File: src/rtl/digit_counter_chain.sv
`timescale 1ns/1ps
// Purpose: registered multi-digit modulo-L counter built from a ripple chain of
//          lim_inc stages, with run/stop/done FSM, tick prescaler and wrap/saturate policy.
// Latency: one clk from count event (inc or tick) to updated digits; no backpressure (pulse inputs).

// Single combinational limited-increment stage: sum = (a + ci) mod L, co when it rolls over.
// Any input >= L-1 with ci set produces carry-out and zero, so digits can never exceed L-1.
module lim_inc #(
  parameter int L = 10,
  parameter int W = $clog2(L)
) (
  input  logic [W-1:0] a_i,
  input  logic         ci_i,
  output logic [W-1:0] sum_o,
  output logic         co_o
);

  localparam logic [W-1:0] DMAX = W'(L - 1);

  // Roll over at (or above) the top digit value, otherwise plain add of the carry-in.
  always_comb begin
    co_o  = ci_i && (a_i >= DMAX);
    sum_o = co_o ? '0 : (a_i + W'(ci_i));
  end

endmodule

module digit_counter_chain #(
  parameter int DIGITS   = 4,
  parameter int L        = 10,
  parameter int W        = $clog2(L),
  parameter int PRESCALE = 0,
  parameter bit SATURATE = 1'b0
) (
  input  logic                 clk,
  input  logic                 reset_n,
  input  logic                 start,
  input  logic                 stop,
  input  logic                 clr,
  input  logic                 inc,
  output logic [DIGITS*W-1:0]  digits,
  output logic                 at_max,
  output logic                 wrap,
  output logic                 running
);

  typedef enum logic [1:0] {
    ST_STOPPED = 2'd0,
    ST_RUNNING = 2'd1,
    ST_DONE    = 2'd2
  } state_e;

  // Prescaler needs at least one bit even when auto ticking is disabled.
  localparam int           PW   = (PRESCALE > 1) ? $clog2(PRESCALE) : 1;
  localparam logic [PW-1:0] PMAX = PW'((PRESCALE > 0) ? (PRESCALE - 1) : 0);
  localparam logic [W-1:0]  DMAX = W'(L - 1);

  state_e               state_q, state_d;
  logic [DIGITS*W-1:0]  digits_q, digits_d;
  logic [PW-1:0]        presc_q, presc_d;
  logic                 at_max_q, at_max_d;
  logic                 wrap_q, wrap_d;
  logic                 running_q, running_d;

  logic [DIGITS:0]      carry;
  logic [DIGITS*W-1:0]  sum_all;
  logic                 tick;
  logic                 ev;
  logic                 full;

  // Ripple chain: digit 0 always gets carry-in 1, each later digit takes the previous carry-out.
  assign carry[0] = 1'b1;

  for (genvar g = 0; g < DIGITS; g++) begin : g_digit
    lim_inc #(
      .L (L),
      .W (W)
    ) u_lim_inc (
      .a_i   (digits_q[g*W +: W]),
      .ci_i  (carry[g]),
      .sum_o (sum_all[g*W +: W]),
      .co_o  (carry[g+1])
    );
  end

  // With ci0 tied high, the final carry-out is set exactly when every digit sits at L-1.
  assign full = carry[DIGITS];

  // Auto tick fires on the last prescaler count while running; inc and tick merge into one event.
  always_comb begin
    tick = (PRESCALE > 0) && (state_q == ST_RUNNING) && (presc_q == PMAX);
    ev   = (state_q == ST_RUNNING) && (inc || tick);
  end

  // Next-state for FSM, digits, prescaler and wrap pulse; clr overrides everything else.
  always_comb begin
    state_d  = state_q;
    digits_d = digits_q;
    presc_d  = presc_q;
    wrap_d   = 1'b0;

    if (clr) begin
      state_d  = ST_STOPPED;
      digits_d = '0;
      presc_d  = '0;
    end else begin
      // Prescaler only advances while running; any other state parks it at zero.
      if ((PRESCALE == 0) || (state_q != ST_RUNNING) || tick) begin
        presc_d = '0;
      end else begin
        presc_d = presc_q + PW'(1);
      end

      // At full count the chain result is already all-zero; saturating mode keeps the old value.
      if (ev && !(SATURATE && full)) begin
        digits_d = sum_all;
      end

      wrap_d = ev && full && !SATURATE;

      case (state_q)
        ST_STOPPED: begin
          if (start) begin
            state_d = ST_RUNNING;
          end
        end
        ST_RUNNING: begin
          if (ev && full && SATURATE) begin
            state_d = ST_DONE;
          end else if (stop) begin
            state_d = ST_STOPPED;
          end
        end
        ST_DONE: begin
          state_d = ST_DONE;
        end
        default: begin
          state_d = ST_STOPPED;
        end
      endcase
    end
  end

  // at_max is derived from the next digit value so the flag lines up with the digits register.
  always_comb begin
    at_max_d = 1'b1;
    for (int i = 0; i < DIGITS; i++) begin
      if (digits_d[i*W +: W] != DMAX) begin
        at_max_d = 1'b0;
      end
    end
    running_d = (state_d == ST_RUNNING);
  end

  // State, digits, prescaler and registered status outputs.
  always_ff @(posedge clk or negedge reset_n) begin
    if (!reset_n) begin
      state_q   <= ST_STOPPED;
      digits_q  <= '0;
      presc_q   <= '0;
      at_max_q  <= 1'b0;
      wrap_q    <= 1'b0;
      running_q <= 1'b0;
    end else begin
      state_q   <= state_d;
      digits_q  <= digits_d;
      presc_q   <= presc_d;
      at_max_q  <= at_max_d;
      wrap_q    <= wrap_d;
      running_q <= running_d;
    end
  end

  assign digits  = digits_q;
  assign at_max  = at_max_q;
  assign wrap    = wrap_q;
  assign running = running_q;

endmodule

File: config.mk
export PLATFORM = asap7
export DESIGN_NAME = digit_counter_chain
export DESIGN_NICKNAME = d
export VERILOG_FILES = /design/src/rtl/digit_counter_chain.sv
export SDC_FILE = /design/constraint.sdc
export NUM_CORES = 1
export LEC_CHECK = 0
export ABC_AREA = 0
export BUFFER_PORTS_ARGS = -buffer_cell BUFx2_ASAP7_75t_R
export CAP_MARGIN = 20
export CORE_MARGIN = 1
export CORE_UTILIZATION = 39
export CORNER = BC
export CTS_BUF_LIST = BUFx8_ASAP7_75t_R
export CTS_CLUSTER_DIAMETER = 25
export DETAILED_ROUTE_END_ITERATION = 6
export PLACE_DENSITY = 0.57
export SLEW_MARGIN = 20
export SYNTH_ARGS = -nofsm -noshare
export SYNTH_HDL_FRONTEND = slang
export SYNTH_SLANG_ARGS = --single-unit
File: constraint.sdc
# times in ps, capacitances in fF
create_clock -name clk -period 239 [get_ports clk]
set_input_delay 59.75 -clock clk [delete_from_list [all_inputs] [get_ports clk]]
set_output_delay 59.75 -clock clk [all_outputs]
set_load 1 [all_outputs]
==> results of run 1 <==
state kept, by name, indices dropped and copies added (netlist names):
signal	flops
digits	16
wrap	1
state_q	2
at_max	1
stage by stage:
stage | hold WS (ps) | area [sq um] | utilization [%] | setup WS [ps] | cells
2_1_floorplan | 42.8 | 19.3 | - | 35.6 | 154
3_3_place_gp | 47.8 | 22.5 | 48.9 | 26.0 | 229
3_5_place_dp | 48.2 | 22.5 | 48.9 | 23.0 | 229
4_1_cts | 35.0 | 23.0 | 50.1 | 29.5 | 232
5_1_grt | 35.2 | 23.0 | 50.1 | 25.1 | 232
6_report | 33.4 | 23.0 | 50.1 | 29.6 | 232
cell usage after synthesis (2+ instances only):
cell and n:
AND3x1 12, AND5x1 2, AO31x2 3, DFFASRHQNx1 20, OR4x1 2, NOR2x1 10, XNOR2x2 3, OA21x2 7
AND2x2 6, OR5x1 2, NAND2x1 4, AND4x1 2, OR2x2 3, OR3x1 6, OAI21x1 4, INVx1 24
BUFx2 3, AO21x1 3, BUFx6f 3
routing by layer:
metal  share of wire [%]  wire, microns  GRT usage, %
M2                    39            141          13.4
M4                   8.9             32          1.90
M3                    47            167          11.0
M6                     0              0             0
M7                     0              0             0
M5                   4.7             17          2.33
worst min-delay path by stage:
stage | from | endpoint | slack, ps | cells past startpoint
2_1_floorplan | reset_n | at_max$_DFF_PN0_ | 43 | 0
3_3_place_gp | digits[7]$_DFF_PN0_ | digits[7]$_DFF_PN0_ | 48 | 1
3_5_place_dp | digits[7]$_DFF_PN0_ | digits[7]$_DFF_PN0_ | 48 | 1
4_1_cts | reset_n | digits[1]$_DFF_PN0_ | 35 | 1
5_1_grt | reset_n | digits[1]$_DFF_PN0_ | 35 | 1
6_report | reset_n | digits[1]$_DFF_PN0_ | 33 | 1
report_power, final:
part           switching [W]  leakage, nW  internal, W
sequential        0.00000169         2.00    0.0000724
combinational      0.0000185         9.06    0.0000136
clock              0.0000398        0.457    0.0000571
total              0.0000599         11.5     0.000143
cells by family (layout without fill, tap and decap cells):
logic type / after synthesis / in the layout
AND/OR/NAND/NOR: 55 / 55
buffers and inverters: 31 / 59
AO/OA/AOI/OAI: 24 / 24
flip-flops: 20 / 20
XOR/XNOR: 4 / 4
other: 1 / 20
cell type report:
cell class | instances | area share (%)
multi-input combinational | 83 | 39.4
sequential | 20 | 33.0
timing repair buffer | 32 | 10.7
tap | 50 | 6.34
inverter | 24 | 4.57
tie | 20 | 3.80
clock buffer | 3 | 2.28
placed cells by master, fill, tap and decap left out, types with 2 or more instances in the layout:
master / instances
AND3x1: 12
NOR2x1: 10
BUFx3: 8
AO31x2: 3
AND2x2: 6
NAND2x1: 4
OR4x1: 2
OAI21x1: 4
OR5x1: 2
TIEHIx1: 20
OR3x1: 6
AND5x1: 2
INVx1: 24
XNOR2x2: 3
OA21x2: 7
DFFASRHQNx1: 20
BUFx8: 3
AND4x1: 2
AO21x1: 3
BUFx2: 24
OR2x2: 3
critical path, stage by stage (launching register included):
cell and delay, ps:
DFFASRHQNx1 55, AO31x2 22, OR4x2 46, OAI21x1 20, AO211x2 25, AND4x2 25
==> metrics, run 1 <==
Initial Utilization=40.2%; Total Wirelength=358 microns; top_reg_cell synth=DFFASRHQNx1; final hold vios=0; Pwr Total=0.000203 W; Die Y=8.88 microns; FILL cells=260; Ys Warns=1; drt pass-1 iters=3; post-synthesis xor/xnor area fraction=3.55%; post-synth cell types=35; Synth top area share=41.0%; Gate Count Post-Synth=135; Final setup viols=0; FF-to-FF End=at_max$_DFF_PN0_; Max FO, Critical Path=12; CTS Buf Count=3; DRC errors left=0; worst r2r src=digits[5]$_DFF_PN0_; Total GRT Usage=5.84%; Post-CTS Setup Bufs=0; critical path class=reg2reg; setup_tns=0 ps; area of the multi-input gates=9.05 sq um; Yosys top cell by area=DFFASRHQNx1; Clock transition at path regs=11 ps; row count=25; dpl hpwl=282 microns; Peak Freq=4.77 GHz; CTS root buffer=BUFx8; CTS Buffer Depth=2; fraction of layout cells with a size suffix above 1=36.8%; CP Capture Type=flop; io pins=25; Worst Skew=1.00 ps; Worst-Skew Late Latency=34 ps; CP Launch Type=flop; share of flip-flops with an asynchronous set or reset=100%; worst setup path endpoint=at_max$_DFF_PN0_; r2r worst-path depth=5; vias in the first global route=1299; die footprint=78.9 sq um; Compound-Gate Fraction of Synth Area=17.4%; minimum clock period after layout=209 ps; largest net degree at the start of global routing=21; simple-gate share of the synthesized area=28.0%; Hold Path Class=in2async; crit path launch=digits[5]$_DFF_PN0_; GP Congestion=0.494; number of inserted diodes=0; Worst slew margin=78.2%; power per cell area=8830 nW/um^2; Max-Cap Viols=0; NumNets Final=190; Clock Sinks=20; # H-tree levels=1; largest family of logic cells by synthesized area=simple AND/OR/NAND/NOR gates; Area contributors post-synth=DFFASRHQNx1 41%, AND3x1 5.7%, INVx1 5.7%; post-synthesis sequential area ratio=41.0%; Vias=1365; vias per inst=5.88; Max Transition Viols Final=0; grt ovf=0; width of the die=8.88 microns; DR WL/cell=1.54 microns; synthesized flop and latch total=20; global-route wire length before repair=584 microns; hold-fix buffers at CTS=0; maximum vdd drop=2670 uV; DRT antenna net count=0; Port Buffers=24; synthesized area=18.5 sq um; Reg2Reg Setup Slack=30 ps; post-synthesis adder-cell area fraction=0%; syn_area_per_cell=0.137 sq um; DRT iter0 DRCs=21; status=complete, no violations; Post-CTS Resized=0; worst slew pin tran=69.8 ps; worst path arrival time=230 ps; Tcrit/Tclk final=87.6%; Area growth syn-to-layout=24.5%; Worst Path Required=259 ps; Sequential Area=7.58 sq um; Leakage=11.5 nW; core box area=45.9 sq um; CTS tree=done; RSZ-0062 raised after global routing=false
Power figures use the tool's default switching activity.
==> inputs of run 2 (changes only) <==
==> constraint.sdc (replaced) <==
# times in ps, capacitances in fF
create_clock -name clk -period 215 [get_ports clk]
set_input_delay 53.75 -clock clk [delete_from_list [all_inputs] [get_ports clk]]
set_output_delay 53.75 -clock clk [all_outputs]
set_load 1 [all_outputs]
==> run 2 against run 1 <==
Net effect: worst setup slack worse by 18 ps; routed wire length decreased by 0.56%; final cell count is 2.6% higher; largest power group unchanged; flip-flop and latch count is the same; first-iteration DRC count shrank 4.8%; clock power grew 19%; sequential share of layout area down 0.80 points; critical path type unchanged.
==> metrics, run 2 (synthesized netlist as in run 1, its figures left out) <==
Die Y=8.88 microns (unchanged); Hold Path Class=in2async (unchanged); CTS tree=done (unchanged); Worst slew margin=79.0% (was 78.2%); Tcrit/Tclk final=94.8% (was 87.6%); die footprint=78.9 sq um (unchanged); DRC errors left=0 (unchanged); Port Buffers=24 (unchanged); maximum vdd drop=3130 uV (was 2670 uV); status=complete, no violations (unchanged); routed wire length on M3=172 microns (was 167 microns); critical path class=reg2reg (unchanged); Worst-Skew Late Latency=35 ps (was 34 ps); CTS root buffer=BUFx8 (unchanged); CTS Buf Count=3 (unchanged); DR WL/cell=1.50 microns (was 1.54 microns); final hold vios=0 (unchanged); hold-fix buffers at CTS=0 (unchanged); width of the die=8.88 microns (unchanged); crit path cell chain=AO31x2, OR4x2, OAI21x1, AO211x2, AND4x2 (unchanged); Largest register FFs=16 (unchanged); Max Transition Viols Final=0 (unchanged); Clock power frac=49.3% (was 47.7%); Area after DPL=23.0 sq um (was 22.5 sq um); CTS Buffer Depth=2 (unchanged); post-route cell area=23.6 sq um (was 23.0 sq um); vias in the first global route=1364 (was 1299); drt pass-1 iters=2 (was 3); Total GRT Usage=5.78% (was 5.84%); routed wl M4=27 microns (was 32 microns); sequential share of power=35.3% (was 36.5%); dpl hpwl=282 microns (about the same); setup_tns=0 ps (unchanged); core box area=45.9 sq um (unchanged); Vias=1398 (was 1365); FILL cells=293 (was 260); Sw Pwr=0.0000722 W (was 0.0000599 W); io pins=25 (unchanged); Post-CTS Resized=0 (unchanged); GP Congestion=0.496 (was 0.494); fraction of layout cells with a size suffix above 1=38.8% (was 36.8%); Reg2Reg Setup Slack=11 ps (was 30 ps); critical path's largest stage delay=49 ps (was 55 ps); final std cells w/o fill=238 (was 232); Clock transition at path regs=13 ps (was 11 ps); DRT iter0 DRCs=20 (was 21); Initial Utilization=40.2% (unchanged); CP max stage cell=DFFASRHQNx1 (unchanged); worst r2r src=digits[7]$_DFF_PN0_ (was digits[5]$_DFF_PN0_); Peak Freq=4.91 GHz (was 4.77 GHz); largest net degree at the start of global routing=21 (unchanged); Leakage=12.4 nW (was 11.5 nW); grt ovf=0 (unchanged); highest routed layer=M5 (unchanged); Total Wirelength=356 microns (was 358 microns); FF-to-FF End=at_max$_DFF_PN0_ (unchanged); NumNets Final=195 (was 190); worst path arrival time=225 ps (was 230 ps); Clock Sinks=20 (unchanged); row count=25 (unchanged); sw frac=30.9% (was 29.5%); minimum clock period after layout=204 ps (was 209 ps); CP Launch Type=flop (unchanged); Worst Path Required=236 ps (was 259 ps); Internal=0.000162 W (was 0.000143 W); final core utilization=51.3% (was 50.1%); # H-tree levels=1 (unchanged); combinational power share=15.3% (was 15.8%); RSZ-0062 raised after global routing=false (unchanged); vias per inst=5.87 (was 5.88); Area growth syn-to-layout=27.5% (was 24.5%); placed instance count=234 (was 229); most frequent cells in the layout=24 x INVx1, 24 x BUFx2, 20 x DFFASRHQNx1, 20 x TIEHIx1 (was 24 x INVx1, 24 x BUFx2, 20 x DFFASRHQNx1, 20 x TIEHIx1, 12 x AND3x1); Crit path depth=5 (unchanged); worst slew pin tran=67.2 ps (was 69.8 ps); global-route wire length before repair=589 microns (was 584 microns); number of inserted diodes=0 (unchanged); Max FO, Critical Path=12 (unchanged); CP Capture Type=flop (unchanged); Max-Cap Viols=0 (unchanged); number of buffers and inverters on the critical path=0 (unchanged); Worst Skew=1.93 ps (was 1.00 ps); Worst path top cell family by delay=simple AND/OR/NAND/NOR gates (unchanged); DRT antenna net count=0 (unchanged); Post-CTS Setup Bufs=0 (unchanged); M2 WL=140 microns (was 141 microns); Final setup viols=0 (unchanged); r2r worst-path depth=5 (unchanged); power per cell area=9920 nW/um^2 (was 8830 nW/um^2)
-- run 2: power by group through the flow --
stage	sequential [W]	clock, W	combinational [W]
2_1_floorplan	0.0000836	0	0.0000270
3_3_place_gp	0.0000844	0	0.0000356
3_5_place_dp	0.0000844	0	0.0000359
4_1_cts	0.0000826	0.000117	0.0000360
5_1_grt	0.0000826	0.000120	0.0000378
6_report	0.0000826	0.000115	0.0000358
-- run 2: routing by layer --
layer | vias up | global-route usage, %
M7 | - | 0
M6 | 0 | 0
M5 | 0 | 2.21
M4 | 19 | 1.64
M3 | 63 | 11.4
M2 | 778 | 12.9
M1 | 538 | -
-- run 2: worst max-delay path by stage --
stage	slack [ps]	end	from
floorplan	13	at_max$_DFF_PN0_	digits[0]$_DFF_PN0_
global placement	8	at_max$_DFF_PN0_	inc
detailed placement	5	at_max$_DFF_PN0_	inc
CTS	13	at_max$_DFF_PN0_	digits[7]$_DFF_PN0_
global route	9	at_max$_DFF_PN0_	digits[7]$_DFF_PN0_
finish	11	at_max$_DFF_PN0_	digits[7]$_DFF_PN0_
-- run 2: worst reg2reg max path: stages, from the launching register on --
cell,delay [ps]
DFFASRHQNx1,49
AO31x2,23
OR4x2,46
OAI21x1,22
AO211x2,26
AND4x2,25
-- run 2: final cells by class --
class | count | area (sq um) | share of cell area [%]
well taps | 50 | 1.46 | 6.19
repair buffers | 37 | 2.95 | 12.5
multi-input cells | 83 | 9.05 | 38.4
clock inverters | 1 | 0.0729 | 0.309
tie cells | 20 | 0.875 | 3.71
flip-flops and latches | 20 | 7.58 | 32.2
clock buffers | 3 | 0.525 | 2.23
inverters | 24 | 1.05 | 4.46
-- run 2: stage by stage --
stage | setup slack, ps | hold WS, ps | total power [W]
detailed placement | 5.08 | 47.8 | 0.000120
finish | 11.2 | 26.8 | 0.000234
CTS | 13.3 | 28.5 | 0.000235
global route | 9.28 | 28.5 | 0.000240
global placement | 7.57 | 47.9 | 0.000120
floorplan | 13.2 | 36.8 | 0.000111
